===== config.mk =====
export PLATFORM = asap7
export DESIGN_NAME = pipe_stage_hs_reg
export DESIGN_NICKNAME = d
export VERILOG_FILES = /design/src/rtl/pipe_stage_hs_reg.sv
export SDC_FILE = /design/constraint.sdc
export NUM_CORES = 1
export LEC_CHECK = 0
export BUFFER_PORTS_ARGS = -buffer_cell BUFx2_ASAP7_75t_R
export CAP_MARGIN = 20
export CORE_MARGIN = 1
export CORE_UTILIZATION = 51
export CORNER = TC
export CTS_BUF_LIST = BUFx8_ASAP7_75t_R
export DETAILED_ROUTE_END_ITERATION = 12
export GPL_ROUTABILITY_DRIVEN = 1
export MAX_ROUTING_LAYER = M5
export PLACE_DENSITY = 0.84
export SLEW_MARGIN = 30
export SYNTH_ARGS = -nofsm -noshare
export SYNTH_HDL_FRONTEND = slang
export SYNTH_SLANG_ARGS = --single-unit

===== constraint.sdc =====
# times in ps, capacitances in fF
create_clock -name clk -period 270 [get_ports clk]
set_input_delay 13.5 -clock clk [delete_from_list [all_inputs] [get_ports clk]]
set_output_delay 13.5 -clock clk [all_outputs]
set_load 1 [all_outputs]

===== src/rtl/pipe_stage_hs_reg.sv =====
// Pipeline stage register with valid/ready handshake, flush, bubble-forced control and a
// saturating stall counter. Define PIPE_STAGE_SKID_EN for a two-entry skid variant.
module pipe_stage_hs_reg #(
  parameter int unsigned       DATA_W      = 128,
  parameter int unsigned       CTRL_W      = 12,
  parameter logic [CTRL_W-1:0] CTRL_BUBBLE = '0,
  parameter int unsigned       CNT_W       = 16
) (
  input  logic              clk,
  input  logic              clr,
  input  logic              in_valid,
  output logic              in_ready,
  input  logic [CTRL_W-1:0] in_ctrl,
  input  logic [DATA_W-1:0] in_data,
  input  logic              flush,
  output logic              out_valid,
  input  logic              out_ready,
  output logic [CTRL_W-1:0] out_ctrl,
  output logic [DATA_W-1:0] out_data,
  output logic [CNT_W-1:0]  stall_cnt
);

  logic              accept;
  logic              release_beat;
  logic              main_valid_q, main_valid_d;
  logic [CTRL_W-1:0] main_ctrl_q, main_ctrl_d;
  logic [DATA_W-1:0] main_data_q, main_data_d;
  logic [CNT_W-1:0]  stall_q, stall_d;

  assign accept       = in_valid & in_ready;
  assign release_beat = main_valid_q & out_ready;

  always_comb begin
    stall_d = stall_q;
    if (main_valid_q && !out_ready && (stall_q != {CNT_W{1'b1}})) begin
      stall_d = stall_q + CNT_W'(1);
    end
  end

  always_ff @(posedge clk) begin
    if (clr) begin
      stall_q <= '0;
    end else begin
      stall_q <= stall_d;
    end
  end

`ifdef PIPE_STAGE_SKID_EN
  logic              skid_valid_q, skid_valid_d;
  logic [CTRL_W-1:0] skid_ctrl_q, skid_ctrl_d;
  logic [DATA_W-1:0] skid_data_q, skid_data_d;
  logic              ready_q;

  // Registered ready breaks the out_ready -> in_ready combinational path.
  assign in_ready = ready_q;

  always_comb begin
    main_valid_d = main_valid_q;
    main_ctrl_d  = main_ctrl_q;
    main_data_d  = main_data_q;
    skid_valid_d = skid_valid_q;
    skid_ctrl_d  = skid_ctrl_q;
    skid_data_d  = skid_data_q;
    if (release_beat) begin
      if (skid_valid_q) begin
        main_valid_d = 1'b1;
        main_ctrl_d  = skid_ctrl_q;
        main_data_d  = skid_data_q;
        skid_valid_d = accept;
        if (accept) begin
          skid_ctrl_d = in_ctrl;
          skid_data_d = in_data;
        end
      end else begin
        main_valid_d = accept;
        if (accept) begin
          main_ctrl_d = in_ctrl;
          main_data_d = in_data;
        end
      end
    end else if (accept) begin
      if (main_valid_q) begin
        skid_valid_d = 1'b1;
        skid_ctrl_d  = in_ctrl;
        skid_data_d  = in_data;
      end else begin
        main_valid_d = 1'b1;
        main_ctrl_d  = in_ctrl;
        main_data_d  = in_data;
      end
    end
    if (flush) begin
      main_valid_d = 1'b0;
      skid_valid_d = 1'b0;
    end
  end

  always_ff @(posedge clk) begin
    if (clr) begin
      main_valid_q <= 1'b0;
      main_ctrl_q  <= CTRL_BUBBLE;
      main_data_q  <= '0;
      skid_valid_q <= 1'b0;
      skid_ctrl_q  <= CTRL_BUBBLE;
      skid_data_q  <= '0;
      ready_q      <= 1'b1;
    end else begin
      main_valid_q <= main_valid_d;
      main_ctrl_q  <= main_ctrl_d;
      main_data_q  <= main_data_d;
      skid_valid_q <= skid_valid_d;
      skid_ctrl_q  <= skid_ctrl_d;
      skid_data_q  <= skid_data_d;
      ready_q      <= ~skid_valid_d;
    end
  end
`else
  assign in_ready = ~main_valid_q | out_ready;

  always_comb begin
    main_valid_d = main_valid_q;
    main_ctrl_d  = main_ctrl_q;
    main_data_d  = main_data_q;
    if (accept) begin
      main_valid_d = 1'b1;
      main_ctrl_d  = in_ctrl;
      main_data_d  = in_data;
    end else if (release_beat) begin
      main_valid_d = 1'b0;
    end
    if (flush) begin
      main_valid_d = 1'b0;
    end
  end

  always_ff @(posedge clk) begin
    if (clr) begin
      main_valid_q <= 1'b0;
      main_ctrl_q  <= CTRL_BUBBLE;
      main_data_q  <= '0;
    end else begin
      main_valid_q <= main_valid_d;
      main_ctrl_q  <= main_ctrl_d;
      main_data_q  <= main_data_d;
    end
  end
`endif

  assign out_valid = main_valid_q;
  assign out_ctrl  = main_valid_q ? main_ctrl_q : CTRL_BUBBLE;
  assign out_data  = main_data_q;
  assign stall_cnt = stall_q;

endmodule


==> impl_metrics.json <==
{
  "finalHoldViolCount": 0,
  "cp.required_ps": 325,
  "ctsRootBufferMaster": "BUFx8",
  "cts_buffer_depth": 2,
  "yosysUniqueCellTypes": 27,
  "worst_slack_ps": -13.4,
  "syn_area_um2": 92.9,
  "ys_ff_latch": 157,
  "startpoint_type": "flop",
  "routed_wl_um": 2970,
  "gr-total-overflow": 0,
  "post_drt_via_cell_ratio": 6.71,
  "dr.pass1.iters": 4,
  "placementRows": 49,
  "synth_simple_gate_area_frac": 0.0650,
  "wl_m2_um": 941,
  "first_iter_violations": 327,
  "synthAdderAreaFrac": 0,
  "syn_inst": 716,
  "portBuffers": 302,
  "place_ws_ps": 6.64,
  "synth_top_area_share": 0.493,
  "p_leak_nw": 128,
  "max_freq_mhz": 3530,
  "p_comb_frac": 0.211,
  "ant_nets": 0,
  "final_max_slew_viol_count": 0,
  "worstSkewPairLatency_ps": 62,
  "core_area_um2": 178,
  "swShare": 0.263,
  "cts_buffers": 17,
  "n_antenna_cell": 0,
  "synth_area_leader_cell": "DFFHQNx1",
  "nNetsFinal": 1429,
  "clkSlewWorstSetupHoldPaths_ps": 17,
  "gp_congestion": 0.611,
  "critPathMaxFanout": 78,
  "power_frac_seq": 0.463,
  "synth-compound-area-share": 0.307,
  "power.density_mw_per_mm2": 11600,
  "ir_worst_vdd_mv": 5.03,
  "placed_cells": 1077,
  "pin_count": 303,
  "drc": 0,
  "fin_cells": 1395,
  "worstSetupEndpointType": "flop",
  "cts_max_level": 4,
  "layout-drive-gt1-share": 0.622,
  "arrival_ps": 338,
  "wl_m3_um": 1450,
  "grt_pass1_vias": 8431,
  "areaGrowthSynthToFinish_pct": 52.0,
  "period_share": 1.05,
  "ys_warn_count": 1,
  "clkSinkCount": 157,
  "final.setup_skew_ps": 3.81,
  "maxCapViolCount": 0,
  "status": "finished with violations",
  "initial_core_util": 0.522,
  "holdCritPathClass": "in -> reg",
  "grtUsageTotal": 0.174,
  "grt_start_max_net_pins": 105,
  "die_w_um": 15.5,
  "crit_type": "reg -> reg",
  "fin_util": 0.793,
  "synth_nets": 861,
  "dieArea_um2": 240,
  "synth-xor-area-share": 0.0157,
  "power.switching_mw": 0.430,
  "die_y_um": 15.5,
  "maxSlewHeadroom": 0.357,
  "intPower_mw": 1.20,
  "vias": 9360,
  "ys_seq_area_frac": 0.493,
  "ys_top_cells_by_area": "DFFHQNx1 (49%), OA211x2 (18%), AO21x1 (12%)",
  "grt_pass1_wl_um": 4190,
  "synth_comb_area_leader": "compound AO/OA/AOI/OAI gates",
  "power_frac_clock": 0.325,
  "syn_avg_cell_area_um2": 0.130,
  "violations": "setup timing",
  "worst_pin_slew_ps": 206,
  "post_drt_wl_per_cell_um": 2.13,
  "finalSetupViolCount": 25,
  "wl_m4_um": 393,
  "cts_tree": "done",
  "dpl.hpwl_um": 1660,
  "period_needed_ps": 283
}
flip-flops by register name, indices dropped and copies added (netlist names):
| name | count |
|---|---|
| main_ctrl_q | 12 |
| out_data | 128 |
| stall_cnt | 16 |
| out_valid | 1 |
repair_timing:
action,in CTS,in global routing
hold buffers,224,60
gates resized for setup,2,4
setup buffers,0,2
setup endpoints to repair,1,1
pin swaps,0,1
endpoints found under the hold margin,144,31
metal layers:
| metal | up-vias | GRT usage | part of all wire |
|---|---|---|---|
| M5 | 0 | 0.0582 | 0.062 |
| M6 | 0 | - | 0 |
| M3 | 904 | 0.261 | 0.49 |
| M2 | 4729 | 0.289 | 0.32 |
| M1 | 3541 | - | - |
| M7 | - | - | 0 |
| M4 | 186 | 0.0456 | 0.13 |
critical path, stage by stage (launching register included):
cell and delay (ps):
DFFHQNx1 62, NOR2x2 22, INVx3 18, BUFx12f 25, AO21x1 49, OA211x2 40
kinds of logic (layout without fill, tap and decap cells):
group | after synthesis | after routing
AO/OA/AOI/OAI | 276 | 276
buffers and inverters | 210 | 791
AND/OR/NAND/NOR | 64 | 64
flip-flops | 157 | 157
XOR/XNOR | 9 | 9
power groups by stage:
stage / Sequential (mW) / Combinational, mW / Clock [mW]
3_5_place_dp: 0.777 / 0.262 / 0
6_report: 0.756 / 0.345 / 0.531
2_1_floorplan: 0.775 / 0.168 / 0
5_1_grt: 0.757 / 0.358 / 0.551
4_1_cts: 0.754 / 0.318 / 0.533
3_3_place_gp: 0.776 / 0.260 / 0
final cells by class:
type	count	area, um^2
well taps	98	2.86
fillers	682	36.8
repair buffers	611	45.5
inverters	148	6.53
clock inverters	13	1.12
multi-input cells	349	36.0
clock buffers	19	3.32
flip-flops and latches	157	45.8
final timing paths:
kind	endpoint	depth (start not counted)	from	slack, ps
worst max-delay path	out_data[71]	5	out_valid	-13
worst min register to register	stall_cnt[15]	1	stall_cnt[15]	59
worst max register to register	out_data[71]	5	out_valid	-13
worst min-delay path	out_data[78]	3	in_data[78]	2
layout by cell type, fill, tap and decap left out, types with 5 or more instances in the layout:
| master | synthesis | final |
|---|---|---|
| OA211x2 | 141 | 141 |
| OR4x1 | 7 | 7 |
| BUFx8 | 0 | 19 |
| AND2x2 | 8 | 8 |
| DFFHQNx1 | 157 | 157 |
| AO21x1 | 128 | 128 |
| BUFx2 | 61 | 584 |
| INVx3 | 1 | 7 |
| BUFx6f | 1 | 7 |
| AND3x1 | 5 | 5 |
| NOR2x1 | 14 | 14 |
| BUFx3 | 0 | 19 |
| OR3x1 | 5 | 5 |
| INVx1 | 147 | 147 |
| NAND2x1 | 14 | 14 |
| XNOR2x2 | 8 | 8 |
cells in the mapped netlist:
library cell  count
AND5x1            1
OR3x1             5
AND2x4            1
OR5x1             3
NOR2x1           14
OR2x2             2
INVx3             1
AO21x1          128
AND3x1            5
OA211x2         141
DFFHQNx1        157
AOI21x1           3
BUFx6f            1
AND2x2            8
BUFx2            61
NOR3x1            1
INVx1           147
NAND2x1          14
AND4x1            1
OAI21x1           2
NOR2x2            1
OA21x2            1
XNOR2x1           1
AOI211x1          1
AND3x2            1
XNOR2x2           8
OR4x1             7
through the flow:
| stage | power [mW] | TNS [ps] | cell area [um^2] | hold slack [ps] |
|---|---|---|---|---|
| 2_1_floorplan | 0.943 | 0 | 92.9 | 8.21 |
| 3_3_place_gp | 1.04 | 0 | 116 | 36.4 |
| 3_5_place_dp | 1.04 | 0 | 116 | 36.0 |
| 4_1_cts | 1.61 | 0 | 136 | -18.5 |
| 5_1_grt | 1.67 | -11.8 | 141 | 0.388 |
| 6_report | 1.63 | -81.6 | 141 | 1.70 |
Power figures use the tool's default switching activity.
